$ cat src/rtl/systolic_pkg.sv
// Shared types and helpers for the systolic grid edge logic.
// Holds the feeder state encoding, a constant-safe clog2 and the common width defaults.
package systolic_pkg;

    typedef enum logic [1:0] {
        IDLE   = 2'd0,
        STREAM = 2'd1,
        FLUSH  = 2'd2
    } feeder_state_t;

    localparam int default_data_width   = 16;
    localparam int default_result_width = 2 * default_data_width + 8;

    // Ceiling log2, usable in parameter expressions; clog2(1) is 0.
    function automatic int clog2(input int value);
        int result;
        int rem;
        result = 0;
        rem    = value - 1;
        while (rem > 0) begin
            result = result + 1;
            rem    = rem >> 1;
        end
        return result;
    endfunction

endpackage

$ cat src/rtl/input_skew_feeder_skew_lane.sv
// One skew lane: a DEPTH-stage {data, valid} delay chain with synchronous reset and enable.
// Lane i of the feeder uses DEPTH = i+1, so its element trails lane 0 by i cycles.
module skew_lane #(
    parameter int data_width = 16,
    parameter int DEPTH      = 1
) (
    input  logic                  clk,
    input  logic                  reset,
    input  logic                  enable,
    input  logic [data_width-1:0] data_in,
    input  logic                  valid_in,
    output logic [data_width-1:0] data_out,
    output logic                  valid_out
);

    logic [DEPTH-1:0][data_width-1:0] data_q;
    logic [DEPTH-1:0]                 valid_q;

    // NOTE: the data stages are reset too, so the grid edge reads zero rather than stale operands after reset.
    always_ff @(posedge clk) begin
        if (reset) begin
            data_q  <= '0;
            valid_q <= '0;
        end else if (enable) begin
            // NOTE: non-blocking assignments let every stage sample its predecessor's old value, forming a true shift.
            data_q[0]  <= data_in;
            valid_q[0] <= valid_in;
            for (int s = 1; s < DEPTH; s++) begin
                data_q[s]  <= data_q[s-1];
                valid_q[s] <= valid_q[s-1];
            end
        end
    end

    assign data_out  = data_q[DEPTH-1];
    assign valid_out = valid_q[DEPTH-1];

endmodule

$ cat src/rtl/input_skew_feeder.sv
// Skews unskewed N-lane operand vectors onto a systolic grid edge and appends N-1 flush cycles per tile.
// Also tracks tile bookkeeping: busy, done pulse, beat count and sticky overflow.
module input_skew_feeder
    import systolic_pkg::*;
#(
    parameter int N          = 4,
    parameter int data_width = default_data_width,
    parameter int K_MAX      = 256
) (
    input  logic                            clk,
    input  logic                            reset,
    input  logic                            enable,
    input  logic                            in_valid,
    output logic                            in_ready,
    input  logic                            in_last,
    input  logic [0:N-1][data_width-1:0]    in_data,
    output logic [0:N-1][data_width-1:0]    lane_output,
    output logic [N-1:0]                    lane_valid,
    output logic                            busy,
    output logic                            done,
    output logic [clog2(K_MAX+1)-1:0]       beat_count,
    output logic                            overflow
);

    localparam int BEAT_W     = clog2(K_MAX + 1);
    localparam int FLUSH_W    = (N > 1) ? clog2(N) : 1;
    localparam int FLUSH_LAST = (N > 1) ? N - 2 : 0;
    localparam bit SINGLE     = (N == 1);

    feeder_state_t        state, state_next;
    logic [FLUSH_W-1:0]   flush_cnt;
    logic [BEAT_W-1:0]    beat_base;
    logic                 accept;
    logic                 flush_end;
    logic                 tile_end;

    assign accept    = in_valid && in_ready;
    assign flush_end = (state == FLUSH) && (flush_cnt == FLUSH_W'(FLUSH_LAST));
    // With a single lane the last element is already on lane N-1 after the accepting edge.
    assign tile_end  = flush_end || (SINGLE && accept && in_last);
    assign beat_base = done ? '0 : beat_count;

    always_ff @(posedge clk) begin
        if (reset) begin
            state <= IDLE;
        end else if (enable) begin
            state <= state_next;
        end
    end

    // NOTE: state_next takes a default before the case so no path leaves it unassigned and no latch is inferred.
    always_comb begin
        state_next = state;
        case (state)
            IDLE:    if (accept) state_next = in_last ? (SINGLE ? IDLE : FLUSH) : STREAM;
            STREAM:  if (accept && in_last) state_next = SINGLE ? IDLE : FLUSH;
            FLUSH:   if (flush_end) state_next = IDLE;
            default: state_next = IDLE;
        endcase
    end

    always_comb begin
        busy     = (state != IDLE);
        in_ready = enable && !reset && (state != FLUSH);
    end

    always_ff @(posedge clk) begin
        if (reset) begin
            flush_cnt  <= '0;
            done       <= 1'b0;
            beat_count <= '0;
            overflow   <= 1'b0;
        end else if (enable) begin
            if (state == FLUSH && !flush_end) begin
                flush_cnt <= flush_cnt + 1'b1;
            end else begin
                flush_cnt <= '0;
            end
            done <= tile_end;
            // The count restarts in the cycle after done, even if that cycle also accepts.
            if (accept && beat_base == BEAT_W'(K_MAX)) begin
                overflow   <= 1'b1;
                beat_count <= beat_base;
            end else if (accept) begin
                beat_count <= beat_base + 1'b1;
            end else begin
                beat_count <= beat_base;
            end
        end
    end

    for (genvar i = 0; i < N; i++) begin : g_lane
        skew_lane #(
            .data_width(data_width),
            .DEPTH     (i + 1)
        ) u_lane (
            .clk      (clk),
            .reset    (reset),
            .enable   (enable),
            .data_in  (accept ? in_data[i] : '0),
            .valid_in (accept),
            .data_out (lane_output[i]),
            .valid_out(lane_valid[i])
        );
    end

endmodule

$ cat config.mk
export PLATFORM = asap7
export DESIGN_NAME = input_skew_feeder
export DESIGN_NICKNAME = d
export VERILOG_FILES = /design/src/rtl/systolic_pkg.sv /design/src/rtl/input_skew_feeder_skew_lane.sv /design/src/rtl/input_skew_feeder.sv
export SDC_FILE = /design/constraint.sdc
export NUM_CORES = 1
export LEC_CHECK = 0
export BUFFER_PORTS_ARGS = -buffer_cell BUFx2_ASAP7_75t_R
export CAP_MARGIN = 20
export CORE_MARGIN = 0.5
export CORE_UTILIZATION = 55
export CORNER = TC
export CTS_CLUSTER_DIAMETER = 15
export DETAILED_ROUTE_END_ITERATION = 10
export GPL_ROUTABILITY_DRIVEN = 1
export PLACE_DENSITY = 0.8
export REMOVE_ABC_BUFFERS = 1
export SLEW_MARGIN = 20
export SYNTH_ARGS = -nofsm -noshare
export SYNTH_HDL_FRONTEND = slang
export SYNTH_SLANG_ARGS = --single-unit
$ cat constraint.sdc
# times in ps, capacitances in fF
create_clock -name clk -period 290 [get_ports clk]
set_clock_uncertainty 5 [all_clocks]
set_input_delay 58 -clock clk [delete_from_list [all_inputs] [get_ports clk]]
set_output_delay 58 -clock clk [all_outputs]
set_load 3 [all_outputs]
After elaboration in Yosys (flattened, before gate mapping)
Index checks and enable logic that the tools add are counted.
{ "op_classes": {"addsub": 2, "n_eq_ne": 8, "muxes": 13, "reduce_logical": 13} }
{ "op_table": {"columns": ["op", "count"], "rows": [
  ["two-way mux 16 bit", 4],
  ["two-way mux 9 bit", 3],
  ["two-way mux 2 bit", 5],
  ["adder 9 x 1 -> 9 bit, second input constant", 1],
  ["equality test 9 bit, second input constant", 1],
  ["!= test 2 bit, second input constant", 4],
  ["logical AND 1 bit", 7],
  ["case mux 2 bit (3 select lines)", 1],
  ["equality test 2 bit, second input constant", 2],
  ["AND reduction 4 bit", 1],
  ["adder 2 x 1 -> 2 bit, second input constant", 1],
  ["equality test 2 x 1 -> 1 bit, second input constant", 1],
  ["logical NOT 1 bit", 2],
  ["logical NOT 2 bit", 1],
  ["AND reduction 2 bit", 1],
  ["nonzero test 2 bit", 1]
]} }
{ "totals": {"register_bits": 185, "elab_cells": 55} }

Longest topological paths before layout
Gate-level depths: netlist of the first run.
{ "logic_depth": {"ltp_word": 7, "mapped_depth": 7} }

Modules after synthesis
Synthesis of the first run repeated with hierarchy kept, for this count alone.
{ "unflattened": {"cells_unflattened": 991, "area_unflattened_um2": 125.184} }
{ "modules_own_cells": {"columns": ["module", "n_inst", "cells_each", "area_each_um2", "seq_area_each_um2"], "rows": [
  ["skew_lane at g_lane[3].u_lane", 1, 311, 41.174, 19.829],
  ["skew_lane at g_lane[2].u_lane", 1, 237, 31.260, 14.872],
  ["skew_lane at g_lane[1].u_lane", 1, 163, 21.214, 9.914],
  ["input_skew_feeder", 1, 189, 19.829, 4.374],
  ["skew_lane at g_lane[0].u_lane", 1, 91, 11.708, 4.957]
]} }

Worst setup path after synthesis of the first run
OpenSTA, ideal clock, no wires.
{ "synth_timing": {"path_type": "flip-flop to flip-flop", "from": "register beat_count[0]", "to": "register beat_count[8]", "arrival_time_ps": 214.6, "required_time_ps": 267.4, "setup_slack_ps": 52.9, "stages_incl_launch_ff": 5, "path_buffers": 0, "period_less_slack_ps": 237.1, "cell_sequence": "DFFHQNx1 > INVx1 > AND3x1 > AND5x1 > AO21x2"} }
{ "synth_between": {"elab_chain_cells": 4, "elab_cells_between_ends": 6, "classes_between": "add/sub (1); eq/ne (1); mux (3); reduce/logical (1)"} }
{ "synth_rtl": {"columns": ["element", "line", "text"], "rows": [
  ["start: declaration", "input_skew_feeder.sv:21", "output logic [clog2(K_MAX+1)-1:0] beat_count,"],
  ["start signal: assignment", "input_skew_feeder.sv:83", "beat_count <= beat_base;"],
  ["start signal: assignment", "input_skew_feeder.sv:85", "beat_count <= beat_base + 1'b1;"],
  ["start signal: assignment", "input_skew_feeder.sv:87", "beat_count <= beat_base;"],
  ["two-way mux 9 bit (*)", "input_skew_feeder.sv:41", "assign beat_base = done ? '0 : beat_count;"],
  ["adder 9 x 1 -> 9 bit / equality test 9 bit (equally long branches)", "input_skew_feeder.sv:85, input_skew_feeder.sv:81", null],
  ["two-way mux 9 bit / logical AND 1 bit (equally long branches)", "input_skew_feeder.sv:84, input_skew_feeder.sv:81", null],
  ["two-way mux 9 bit (*)", "input_skew_feeder.sv:81", "if (accept && beat_base == BEAT_W'(K_MAX)) begin"]
]} }
Every way passes the cells marked *; elsewhere a longest branch is shown, timed or not.
A chain may end at the register's enable or synchronous reset.

Worst setup path after layout of the first run
{ "layout_timing": {"from": "register state[0]", "to": "output in_ready"} }
{ "layout_between": {"elab_chain_cells": 2} }
{ "layout_rtl": {"columns": ["element", "line", "text"], "rows": [
  ["start: declaration", "input_skew_feeder.sv:30", "feeder_state_t state, state_next;"],
  ["start signal: assignment", "input_skew_feeder.sv:47", "state <= state_next;"],
  ["!= test 2 bit", "input_skew_feeder.sv:64", "in_ready = enable && !reset && (state != FLUSH);"],
  ["logical AND 1 bit", "input_skew_feeder.sv:64", null],
  ["end: declaration", "input_skew_feeder.sv:14", "output logic in_ready,"]
]} }
No other way between the ends.

==> summary.json, run 1 <==
{
  "tritoncts.num_buffers": {"value": 17},
  "worst-endpoint-arrival": {"value": 222, "unit": "ps"},
  "yosys.area.top_type_share": {"value": 47.6, "unit": "%"},
  "cpPeakStageDelay": {"value": 64, "unit": "ps"},
  "r2r-start": {"value": "state[1]"},
  "yosys.cell_types.count": {"value": 31},
  "cell_count_of_the_worst_hold_path": {"value": 3},
  "fin_crit": {"value": 284, "unit": "ps"},
  "dp_hpwl": {"value": 1130, "unit": "microns"},
  "grt_pass1_vias": {"value": 6556},
  "cts_max_path_buffers": {"value": 2},
  "post_synth_instance_area": {"value": 110, "unit": "sq um"},
  "finish.net_count": {"value": 992},
  "yosys_warnings": {"value": 1},
  "die_width": {"value": 15.1, "unit": "microns"},
  "layout.area.seq": {"value": 52.2, "unit": "sq um"},
  "drtPass1Iterations": {"value": 4},
  "tightest_slew": {"value": 250, "unit": "ps"},
  "reg2reg_setup_slack": {"value": 23, "unit": "ps"},
  "ctsHtreeMaxLevel": {"value": 4},
  "mapped_cells": {"value": 847},
  "gr-usage-all-layers": {"value": 9.66, "unit": "%"},
  "routed_wl": {"value": 1780, "unit": "microns"},
  "post-route-drc-count": {"value": 0},
  "area.growth.synth_to_final": {"value": 12.8, "unit": "%"},
  "drt-vias-per-instance": {"value": 6.91},
  "timing.critical_path.cells": {"value": "INVx4 -> OA211x2 -> BUFx6f"},
  "critPathMaxFanout": {"value": 3},
  "dieHeight": {"value": 15.1, "unit": "microns"},
  "synthArstFlopShare": {"value": 0, "unit": "%"},
  "p_leak": {"value": 113, "unit": "nW"},
  "hold_class": {"value": "primary input to flop"},
  "port-buffer-count": {"value": 149},
  "status": {"value": "completed"},
  "fin_setup_tns": {"value": 0, "unit": "ps"},
  "synthTopCellsByCount": {"value": "DFFHQNx1_ASAP7_75t_R (179), INVx1_ASAP7_75t_R (145), BUFx2_ASAP7_75t_R (106)"},
  "cts_sinks": {"value": 179},
  "timing.max_cap.violations": {"value": 0},
  "synth.top_cells.by_area": {"value": "DFFHQNx1_ASAP7_75t_R (48%), OA211x2_ASAP7_75t_R (11%), NAND2x1_ASAP7_75t_R (8.1%), BUFx2_ASAP7_75t_R (7.0%), AO32x1_ASAP7_75t_R (6.9%)"},
  "nFillCells": {"value": 986},
  "ff2ff_path_depth": {"value": 7},
  "utilization": {"value": 62.7, "unit": "%"},
  "gpl.final_weighted_congestion": {"value": 0.575},
  "timing.critical_path.to_type": {"value": "output pin"},
  "initialDrtViolationCount": {"value": 274},
  "p_per_area": {"value": 13100, "unit": "nW/um^2"},
  "cts_tree": {"value": "done"},
  "gr-total-overflow": {"value": 0},
  "design.core.area": {"value": 197, "unit": "sq um"},
  "grt_start_max_net_pins": {"value": 175},
  "period_share": {"value": 98.1, "unit": "%"},
  "setup_viol": {"value": 0},
  "hold_worst_path_end": {"value": "g_lane[3].u_lane.data_q[15]"},
  "synth.yosys.seq_area_share": {"value": 47.6, "unit": "%"},
  "critical_path.slowest_cell": {"value": "DFFHQNx1_ASAP7_75t_R"},
  "crit-reg2reg-capture": {"value": "beat_count[7]"},
  "post_synthesis_area_per_instance": {"value": 0.129, "unit": "sq um"},
  "synthMostInstantiatedCell": {"value": "DFFHQNx1_ASAP7_75t_R"},
  "route.detailed.wl_per_inst": {"value": 1.71, "unit": "microns"},
  "worst-endpoint-required": {"value": 227, "unit": "ps"},
  "synth.ff_latch_count": {"value": 179},
  "layout-drive-gt1-share": {"value": 42.3, "unit": "%"},
  "timing.fmax": {"value": 3510, "unit": "MHz"},
  "holdWs": {"value": 6.22, "unit": "ps"},
  "startpoint_type": {"value": "flop"},
  "worstSetupPathType": {"value": "flop to output pin"},
  "rows": {"value": 52},
  "die_area": {"value": 229, "unit": "sq um"},
  "clkSlewWorstSetupHoldPaths": {"value": 18, "unit": "ps"},
  "route.antenna.remaining_nets": {"value": 0},
  "rsz0062_at_grt": {"value": "yes"},
  "timing.max_slew.rel_slack": {"value": 21.9, "unit": "%"},
  "numPlacedInstances": {"value": 998},
  "floorplan.initialDensity": {"value": 55.6, "unit": "%"},
  "root_buffer": {"value": "BUFx4_ASAP7_75t_R"},
  "floorplan.io_pins": {"value": 150},
  "clock_latency": {"value": 86, "unit": "ps"},
  "yosys.area.top_type": {"value": "DFFHQNx1_ASAP7_75t_R"},
  "vias": {"value": 7190},
  "first_pass_grt_wire_length": {"value": 2920, "unit": "microns"},
  "synth_ff_type": {"value": "DFFHQNx1_ASAP7_75t_R"},
  "finalHoldViolCount": {"value": 0},
  "antenna_cells": {"value": 0},
  "layout.cells.non_filler": {"value": 1040},
  "worstHoldStart": {"value": "in_data[15]"},
  "multi_input_comb_area": {"value": 41.6, "unit": "sq um"},
  "slew_violations": {"value": 0},
  "ir_worst_vdd": {"value": 6.38, "unit": "mV"}
}
[layer usage]
layer  vias to the layer above  track usage [%]  routed length [microns]  part of all wire [%]
M1                        2918                -                        -                     -
M2                        3739             22.6                      692                    39
M3                         451             17.3                      806                    45
M4                          82             5.14                      231                    13
M5                           0             2.68                       48                   2.7
M6                           0                0                        0                     0
M7                           -                0                        0                     0
[timing repair]
item,in CTS,in global routing
endpoints found under the setup margin,2,3
endpoints found under the hold margin,1,0
gates resized for setup,3,1
pin swaps,1,1
setup buffers,3,5
hold buffers,1,0
[worst max path at each step]
stage          depth (start not counted)                      endpoint      from
3_3_place_gp                           5    g_lane[2].u_lane.data_q[9]    enable
4_1_cts                                2                          done      done
3_5_place_dp                           5    g_lane[3].u_lane.data_q[7]    enable
5_1_grt                                3                      in_ready  state[0]
6_report                               3                      in_ready  state[0]
2_1_floorplan                          4  g_lane[0].u_lane.data_out[1]     reset
[per-stage QoR]
stage          worst slack (ps)  power, mW  instance area, sq um
2_1_floorplan              -330      0.919                   100
3_3_place_gp               26.0      0.978                   116
3_5_place_dp               23.3      0.980                   116
4_1_cts                   0.387       1.62                   123
5_1_grt                   -1.65       1.66                   124
6_report                   5.50       1.62                   124
[state kept, by name, indices dropped and copies added (netlist names)]
name	count
flush_cnt	2
overflow	1
g_lane.u_lane.data_out	64
g_lane.u_lane.valid_q	4
done	1
beat_count	9
state	2
g_lane.u_lane.data_q	96
[area by class of cell]
cell class	instances	area share (%)
clock inverter	6	0.672
multi-input combinational	402	33.6
inverter	148	5.34
clock buffer	26	4.20
sequential	179	42.2
tap	104	2.45
timing repair buffer	175	11.5
[worst max-delay path: cells and delay by family, from the launching register on]
family	cells	cell delay, ps
flops	1	64
buf+inv	2	34
compound gates	1	38
[power breakdown]
group / switching (mW) / internal [mW] / total, mW
clock network: 0.278 / 0.382 / 0.660
logic: 0.0928 / 0.0854 / 0.178
registers: 0.0154 / 0.766 / 0.782
total: 0.387 / 1.23 / 1.62
[placed cells by master, fill, tap and decap left out, drive strengths merged, types with 5 or more instances in the layout]
| master | count |
|---|---|
| OA211 | 100 |
| DFFHQN | 179 |
| AO21 | 9 |
| BUF | 201 |
| AND4 | 8 |
| OA21 | 11 |
| NOR2 | 10 |
| NAND2 | 102 |
| AO32 | 65 |
| AND2 | 67 |
| INV | 153 |
| OR3 | 5 |
[kinds of logic (layout without fill, tap and decap cells)]
logic type / Yosys count / in the layout / share of synthesized area (%)
AOI/OAI and AO/OA: 197 / 197 / 20.9
buffers and inverters: 266 / 355 / 14.5
DFF: 179 / 179 / 47.6
and+or+nand+nor: 205 / 205 / 17.1
Note: power is estimated with default switching activity, not from simulation.
==> run 2, diff against run 1 <==
CTS_CLUSTER_SIZE = 25   (was unset)
clock period = 280 ps   (was 290 ps; I/O delays follow)
==> run 2 against run 1 <==
Net effect:
- the run now ends with setup timing unresolved
- first-iteration DRC count decreased by 27%
- via count about the same
- die area unchanged
- worst setup slack got worse by 7.2 ps
- critical path depth unchanged
- combinational power increased by 4%
- sequential share of layout area increased by 0.15 points
- count of clock-buffer cells in the layout decreased by 2
- wire length increased by 1.5%
- global-route usage increased by 0.15 points
- largest power group unchanged
==> summary.json, run 2 (synthesis gave the netlist of run 1 again) <==
{
  "route.detailed.wl_per_inst": {"value": 1.73, "unit": "microns", "change": "+1.3%"},
  "largest_register_ffs": {"value": 96, "change": "unchanged"},
  "dp_hpwl": {"value": 1150, "unit": "microns", "change": "+2.6%"},
  "placed_area": {"value": 116, "unit": "sq um", "change": "about the same"},
  "pre_cts_ws": {"value": 17.8, "unit": "ps", "change": "-5.48 ps"},
  "port-buffer-count": {"value": 149, "change": "unchanged"},
  "holdWs": {"value": 5.59, "unit": "ps", "change": "-0.635 ps"},
  "timing.critical_path.cells": {"value": "INVx4 -> OA211x2 -> BUFx6f"},
  "die_width": {"value": 15.1, "unit": "microns", "change": "unchanged"},
  "registers.top_by_ff_count": {"value": "g_lane.u_lane.data_q"},
  "p_per_area": {"value": 13400, "unit": "nW/um^2", "change": "+2.4%"},
  "rsz0062_at_grt": {"value": "yes"},
  "setup_viol": {"value": 1, "change": "+1"},
  "vias": {"value": 7197, "change": "+0.097%"},
  "drtPass1Iterations": {"value": 4, "change": "unchanged"},
  "power_switching": {"value": 400, "unit": "uW", "change": "+3.5%"},
  "slew_violations": {"value": 0, "change": "unchanged"},
  "clkSlewWorstSetupHoldPaths": {"value": 18, "unit": "ps", "change": "about the same"},
  "fin_crit": {"value": 282, "unit": "ps"},
  "hold_class": {"value": "primary input to flop"},
  "status": {"value": "complete, but fails checks"},
  "initialDrtViolationCount": {"value": 201, "change": "-27%"},
  "layout.cells.most_common": {"value": "DFFHQNx1_ASAP7_75t_R"},
  "worstSetupPathType": {"value": "flop to output pin"},
  "worst-endpoint-arrival": {"value": 221, "unit": "ps", "change": "about the same"},
  "ir_worst_vdd": {"value": 4.59, "unit": "mV", "change": "-28%"},
  "finish.net_count": {"value": 995, "change": "+0.30%"},
  "cts_sinks": {"value": 179, "change": "unchanged"},
  "nFillCells": {"value": 976, "change": "-1.0%"},
  "post-route-drc-count": {"value": 0, "change": "unchanged"},
  "root_buffer": {"value": "BUFx4_ASAP7_75t_R"},
  "gpl.final_weighted_congestion": {"value": 0.565, "change": "-1.8%"},
  "power.share.clock": {"value": 39.8, "unit": "%", "change": "-0.9 points"},
  "routed_wl": {"value": 1810, "unit": "microns", "change": "+1.5%"},
  "grt_pass1_vias": {"value": 6794, "change": "+3.6%"},
  "tightest_slew": {"value": 235, "unit": "ps", "change": "-14.8 ps"},
  "design.core.area": {"value": 197, "unit": "sq um", "change": "unchanged"},
  "tritoncts.num_buffers": {"value": 17, "change": "unchanged"},
  "worstPathBufferInverterCount": {"value": 2, "change": "unchanged"},
  "ctsHtreeMaxLevel": {"value": 4, "change": "unchanged"},
  "antenna_cells": {"value": 0, "change": "unchanged"},
  "timing.fmax": {"value": 3550, "unit": "MHz"},
  "fin_setup_tns": {"value": -1.66, "unit": "ps", "change": "-1.66 ps"},
  "internal-power": {"value": 1.25, "unit": "mW", "change": "+1.6%"},
  "power.sequential.fraction": {"value": 49.0, "unit": "%", "change": "+0.8 points"},
  "cpLargestDelayFamily": {"value": "flip-flops"},
  "timing.critical_path.to_type": {"value": "output pin"},
  "gr-total-overflow": {"value": 0, "change": "unchanged"},
  "grt_start_max_net_pins": {"value": 175, "change": "unchanged"},
  "die_area": {"value": 229, "unit": "sq um", "change": "unchanged"},
  "pnr_worst_setup_slack": {"value": -1.66, "unit": "ps", "change": "-7.16 ps"},
  "floorplan.io_pins": {"value": 150, "change": "unchanged"},
  "critical_path.slowest_cell": {"value": "DFFHQNx1_ASAP7_75t_R"},
  "layout-drive-gt1-share": {"value": 42.4, "unit": "%", "change": "+0.12 points"},
  "power": {"value": 1.65, "unit": "mW", "change": "+2.1%"},
  "layout.area.seq": {"value": 52.2, "unit": "sq um", "change": "unchanged"},
  "violations": {"value": "setup timing"},
  "route.antenna.remaining_nets": {"value": 0, "change": "unchanged"},
  "startpoint_type": {"value": "flop"},
  "cts_tree": {"value": "done"},
  "rows": {"value": 52, "change": "unchanged"},
  "critPathMaxFanout": {"value": 3, "change": "unchanged"},
  "finalHoldViolCount": {"value": 0, "change": "unchanged"},
  "period_share": {"value": 101, "unit": "%"},
  "timing.max_slew.rel_slack": {"value": 26.6, "unit": "%", "change": "+4.6 points"},
  "cpPeakStageDelay": {"value": 65, "unit": "ps", "change": "about the same"},
  "multi_input_comb_area": {"value": 41.6, "unit": "sq um", "change": "unchanged"},
  "first_pass_grt_wire_length": {"value": 2970, "unit": "microns", "change": "+1.5%"},
  "drt-vias-per-instance": {"value": 6.91, "change": "about the same"},
  "gr-usage-all-layers": {"value": 9.81, "unit": "%", "change": "+0.15 points"},
  "worst-endpoint-required": {"value": 219, "unit": "ps", "change": "-8 ps"},
  "dieHeight": {"value": 15.1, "unit": "microns", "change": "unchanged"},
  "cts_max_path_buffers": {"value": 2, "change": "unchanged"},
  "sw_frac_of_total": {"value": 24.2, "unit": "%", "change": "+0.33 points"},
  "combinationalPowerShare": {"value": 11.2, "unit": "%", "change": "+0.2 points"},
  "clock_latency": {"value": 85, "unit": "ps", "change": "about the same"},
  "timing.max_cap.violations": {"value": 0, "change": "unchanged"},
  "p_leak": {"value": 112, "unit": "nW", "change": "-0.75%"},
  "floorplan.initialDensity": {"value": 55.6, "unit": "%", "change": "unchanged"},
  "final_cell_mix": {"value": "DFFHQNx1_ASAP7_75t_R (177), BUFx2_ASAP7_75t_R (148), INVx1_ASAP7_75t_R (143), NAND2x1_ASAP7_75t_R (102), OA211x2_ASAP7_75t_R (100)"},
  "area.growth.synth_to_final": {"value": 12.4, "unit": "%"},
  "final_cell_area": {"value": 123, "unit": "sq um", "change": "-0.35%"}
}
-- run 2: cell count changes in the layout (fill, tap and decap cells not counted) --
cell and change:
BUFx6f_ASAP7_75t_R +1, BUFx2_ASAP7_75t_R -3, BUFx4f_ASAP7_75t_R +1, BUFx24_ASAP7_75t_R -2
BUFx3_ASAP7_75t_R +4, INVx3_ASAP7_75t_R +1, CKINVDCx5p33_ASAP7_75t_R +1, CKINVDCx6p67_ASAP7_75t_R -1
-- run 2: worst paths after layout --
| kind | startpoint | to | slack (ps) | cells after the start |
|---|---|---|---|---|
| setup reg to reg | state[1] | beat_count[8] | 11 | 7 |
| hold / removal | in_data[11] | g_lane[3].u_lane.data_q[11] | 6 | 3 |
| hold reg to reg | g_lane[2].u_lane.data_q[12] | g_lane[2].u_lane.data_q[28] | 64 | 2 |
| setup / recovery | state[0] | in_ready | -2 | 3 |
-- run 2: cell type report --
| class | count | area share, % |
|---|---|---|
| timing repair buffer | 178 | 11.4 |
| clock buffer | 24 | 3.94 |
| inverter | 148 | 5.36 |
| multi-input combinational | 402 | 33.7 |
| clock inverter | 7 | 0.710 |
| tap | 104 | 2.46 |
| sequential | 179 | 42.4 |
-- run 2: what timing repair did --
item / in CTS / in global routing
gates cloned: 0 / 0
hold endpoints to repair: 1 / 1
gates resized for setup: 4 / 1
hold buffers: 1 / 1
pin swaps: 1 / 1
setup endpoints to repair: 3 / 4
setup buffers: 5 / 4
-- run 2: power groups by stage --
| stage | clock [mW] | combinational [mW] | sequential (mW) |
|---|---|---|---|
| 6_report | 0.659 | 0.185 | 0.810 |
| 5_1_grt | 0.684 | 0.194 | 0.810 |
| 4_1_cts | 0.665 | 0.183 | 0.810 |
| 3_5_place_dp | 0 | 0.180 | 0.836 |
| 3_3_place_gp | 0 | 0.179 | 0.835 |
| 2_1_floorplan | 0 | 0.118 | 0.834 |
-- run 2: worst min-delay path, delay by kind of cell --
family / cells / cell delay, ps
AOI/OAI and AO/OA: 1 / 23
buffers and inverters: 1 / 15
and+or+nand+nor: 1 / 17
-- run 2: routing by layer --
layer | wire [microns] | global-route usage, %
M7 | 0 | 0
M6 | 0 | 0
M5 | 51 | 2.86
M4 | 219 | 5.17
M3 | 839 | 18.6
M2 | 694 | 21.7
-- run 2: through the flow --
stage / cells / util [%]
floorplan: 729 / -
global placement: 1000 / 59.1
detailed placement: 1000 / 59.1
CTS: 1037 / 62.3
global route: 1042 / 62.5
finish: 1042 / 62.5
==> run 3, diff against run 2 <==
CELL_PAD_IN_SITES_DETAIL_PLACEMENT = 2   (was unset)
CELL_PAD_IN_SITES_GLOBAL_PLACEMENT = 2   (was unset)
CORE_UTILIZATION = 36   (was 55)
PLACE_DENSITY = unset   (was 0.8)
PLACE_DENSITY_LB_ADDON = 0.1   (was unset)
==> run 3 against run 2 <==
Net effect:
- the flow still finishes with violations (setup timing)
- via count is 5.2% higher
- non-clock buffer count increased by 31
- worst setup slack better by 0.11 ps
- clock power rose by 15%
- die area grew 49%
- critical endpoint unchanged
- sequential power hardly changed
- highest routed layer unchanged
- fmax barely moved
- power rose by 6.8%
- global-route usage shrank 1.4 points
- core utilization shrank 20 points
- combinational power is 7% higher
==> summary.json, run 3 (synthesis gave the netlist of run 1 again) <==
{
  "registers.top_by_ff_count": {"value": "g_lane.u_lane.data_q"},
  "largest_register_ffs": {"value": 96, "change": "unchanged"},
  "power.share.clock": {"value": 43.0, "unit": "%", "change": "+3.2 points"},
  "cp_depth": {"value": 3, "change": "unchanged"},
  "root_buffer": {"value": "BUFx4_ASAP7_75t_R"},
  "drtPass1Iterations": {"value": 4, "change": "unchanged"},
  "final_cell_mix": {"value": "BUFx2_ASAP7_75t_R (181), DFFHQNx1_ASAP7_75t_R (179), INVx1_ASAP7_75t_R (143), NAND2x1_ASAP7_75t_R (102), OA211x2_ASAP7_75t_R (100)"},
  "port-buffer-count": {"value": 149, "change": "unchanged"},
  "timing.max_slew.rel_slack": {"value": 49.9, "unit": "%", "change": "+23 points"},
  "pnr_worst_setup_slack": {"value": -1.55, "unit": "ps", "change": "+0.109 ps"},
  "crit-reg2reg-capture": {"value": "g_lane[3].u_lane.data_q[7]"},
  "timing.critical_path.to_type": {"value": "output pin"},
  "route.antenna.remaining_nets": {"value": 0, "change": "unchanged"},
  "dieHeight": {"value": 18.5, "unit": "microns", "change": "+22%"},
  "final_cell_area": {"value": 127, "unit": "sq um", "change": "+3.4%"},
  "gr-usage-all-layers": {"value": 8.41, "unit": "%", "change": "-1.4 points"},
  "period_share": {"value": 101, "unit": "%", "change": "about the same"},
  "ctsHtreeMaxLevel": {"value": 4, "change": "unchanged"},
  "die_width": {"value": 18.5, "unit": "microns", "change": "+22%"},
  "cts_sinks": {"value": 179, "change": "unchanged"},
  "cts_max_path_buffers": {"value": 2, "change": "unchanged"},
  "sw_frac_of_total": {"value": 23.4, "unit": "%", "change": "-0.79 points"},
  "finish.net_count": {"value": 1026, "change": "+3.1%"},
  "violations": {"value": "setup timing"},
  "r2r-start": {"value": "state[0]"},
  "critPathMaxFanout": {"value": 2, "change": "-1"},
  "p_leak": {"value": 116, "unit": "nW", "change": "+3.8%"},
  "hold_class": {"value": "primary input to flop"},
  "power": {"value": 1.77, "unit": "mW", "change": "+6.8%"},
  "tritoncts.num_buffers": {"value": 17, "change": "unchanged"},
  "cpLargestDelayFamily": {"value": "flip-flops"},
  "floorplan.io_pins": {"value": 150, "change": "unchanged"},
  "slew_violations": {"value": 0, "change": "unchanged"},
  "vias": {"value": 7570, "change": "+5.2%"},
  "worst-endpoint-arrival": {"value": 221, "unit": "ps", "change": "about the same"},
  "rsz0062_at_grt": {"value": "yes"},
  "layout.cells.non_filler": {"value": 1097, "change": "+5.3%"},
  "dp_hpwl": {"value": 1470, "unit": "microns", "change": "+27%"},
  "initialDrtViolationCount": {"value": 209, "change": "+4.0%"},
  "route.detailed.wl_per_inst": {"value": 2.12, "unit": "microns", "change": "+23%"},
  "post-route-drc-count": {"value": 0, "change": "unchanged"},
  "placed_area": {"value": 118, "unit": "sq um", "change": "+0.93%"},
  "worstPathBufferInverterCount": {"value": 2, "change": "unchanged"},
  "timing.fmax": {"value": 3550, "unit": "MHz", "change": "about the same"},
  "finalHoldViolCount": {"value": 0, "change": "unchanged"},
  "fin_setup_tns": {"value": -1.55, "unit": "ps", "change": "+0.109 ps"},
  "layout-drive-gt1-share": {"value": 44.1, "unit": "%", "change": "+1.6 points"},
  "worstHoldStart": {"value": "in_data[40]"},
  "antenna_cells": {"value": 0, "change": "unchanged"},
  "ir_worst_vdd": {"value": 3.85, "unit": "mV", "change": "-16%"},
  "worstSetupPathType": {"value": "flop to output pin"},
  "drt-vias-per-instance": {"value": 6.90, "change": "about the same"},
  "clkSlewWorstSetupHoldPaths": {"value": 19, "unit": "ps", "change": "about the same"},
  "design.core.area": {"value": 300, "unit": "sq um", "change": "+52%"},
  "reg2reg_setup_slack": {"value": 14, "unit": "ps", "change": "+3 ps"},
  "internal-power": {"value": 1.35, "unit": "mW", "change": "+8.0%"},
  "power.sequential.fraction": {"value": 45.8, "unit": "%", "change": "-3.2 points"},
  "timing.max_cap.violations": {"value": 0, "change": "unchanged"},
  "numPlacedInstances": {"value": 1025, "change": "+2.5%"},
  "cell_count_of_the_worst_hold_path": {"value": 3, "change": "unchanged"},
  "grt_pass1_vias": {"value": 7512, "change": "+11%"},
  "cpPeakStageDelay": {"value": 65, "unit": "ps", "change": "about the same"},
  "combinationalPowerShare": {"value": 11.2, "unit": "%", "change": "about the same"},
  "die_area": {"value": 340, "unit": "sq um", "change": "+49%"},
  "gpl.final_weighted_congestion": {"value": 0.521, "change": "-7.7%"},
  "tightest_slew": {"value": 160, "unit": "ps", "change": "-74.6 ps"},
  "startpoint_type": {"value": "flop"},
  "area.growth.synth_to_final": {"value": 16.2, "unit": "%"},
  "m3RoutedLength": {"value": 1170, "unit": "microns", "change": "+39%"},
  "critical_path.slowest_cell": {"value": "DFFHQNx1_ASAP7_75t_R"},
  "worst-endpoint-required": {"value": 219, "unit": "ps", "change": "about the same"},
  "rows": {"value": 64, "change": "+23%"},
  "hold_worst_path_end": {"value": "g_lane[1].u_lane.data_q[8]"},
  "first_pass_grt_wire_length": {"value": 3680, "unit": "microns", "change": "+24%"},
  "grt_start_max_net_pins": {"value": 175, "change": "unchanged"},
  "layout.cells.most_common": {"value": "BUFx2_ASAP7_75t_R"},
  "ff2ff_path_depth": {"value": 7, "change": "unchanged"},
  "gr-total-overflow": {"value": 0, "change": "unchanged"},
  "p_per_area": {"value": 13900, "unit": "nW/um^2", "change": "+3.3%"},
  "detailroute.wirelength.m4": {"value": 149, "unit": "microns", "change": "-32%"},
  "fin_crit": {"value": 282, "unit": "ps", "change": "-0.109 ps"},
  "status": {"value": "complete, but fails checks"},
  "routed_wl": {"value": 2330, "unit": "microns", "change": "+29%"},
  "cts_tree": {"value": "done"},
  "power_switching": {"value": 413, "unit": "uW", "change": "+3.3%"},
  "setup_viol": {"value": 1, "change": "unchanged"},
  "floorplan.initialDensity": {"value": 36.5, "unit": "%", "change": "-19 points"},
  "clock_latency": {"value": 86, "unit": "ps", "change": "+2 ps"},
  "timing.critical_path.cells": {"value": "INVx4 -> OA211x2 -> BUFx6f"},
  "pre_cts_ws": {"value": 8.13, "unit": "ps", "change": "-9.66 ps"},
  "wirelength_m2": {"value": 956, "unit": "microns", "change": "+38%"}
}
run 3: worst max path at each step:
stage / startpoint / to
finish: state[0] / in_ready
global route: state[0] / in_ready
CTS: state[0] / in_ready
global placement: enable / g_lane[0].u_lane.data_out[6]
detailed placement: enable / g_lane[0].u_lane.data_out[6]
floorplan: reset / g_lane[0].u_lane.data_out[1]
run 3: repair_timing:
item | in CTS | in global routing
hold buffers | 1 | 32
endpoints found under the hold margin | 1 | 32
pin swaps | 1 | 1
resized for setup | 3 | 0
setup endpoints to repair | 4 | 3
setup buffers | 6 | 2
run 3: worst reg2reg max path, stage delays in order (launching register included):
cell	delay (ps)
DFFHQNx1_ASAP7_75t_R	65
INVx4_ASAP7_75t_R	10
OA211x2_ASAP7_75t_R	37
BUFx3_ASAP7_75t_R	25
BUFx3_ASAP7_75t_R	26
BUFx6f_ASAP7_75t_R	28
AO32x1_ASAP7_75t_R	44
AND2x4_ASAP7_75t_R	20
run 3: metal layers:
| layer | up-vias | part of all wire, % | global-route usage, % |
|---|---|---|---|
| M3 | 318 | 50 | 17.1 |
| M6 | 0 | 0 | 0 |
| M4 | 96 | 6.4 | 3.27 |
| M2 | 4171 | 41 | 18.4 |
| M5 | 0 | 2.5 | 2.26 |
| M7 | - | 0 | 0 |
| M1 | 2985 | - | - |
run 3: final cells by class:
class | count | area (sq um)
fill | 1808 | 173
sequential | 179 | 52.2
multi-input combinational | 402 | 41.6
timing repair buffer | 209 | 16.6
inverter | 148 | 6.60
clock buffer | 26 | 6.02
tap | 128 | 3.73
clock inverter | 5 | 0.685
run 3: through the flow:
| step | hold WS [ps] | utilization [%] |
|---|---|---|
| after floorplan | 45.7 | - |
| after global placement | 68.7 | 39.1 |
| after detailed placement | 69.7 | 39.1 |
| after CTS | 1.18 | 41.6 |
| after global routing | 0.00350 | 42.4 |
| final | 4.52 | 42.4 |
run 3: power groups by stage:
stage	clock network (mW)	registers, mW	logic [mW]
2_1_floorplan	0	0.834	0.118
3_3_place_gp	0	0.835	0.184
3_5_place_dp	0	0.836	0.187
4_1_cts	0.771	0.809	0.191
5_1_grt	0.791	0.809	0.209
6_report	0.760	0.809	0.198
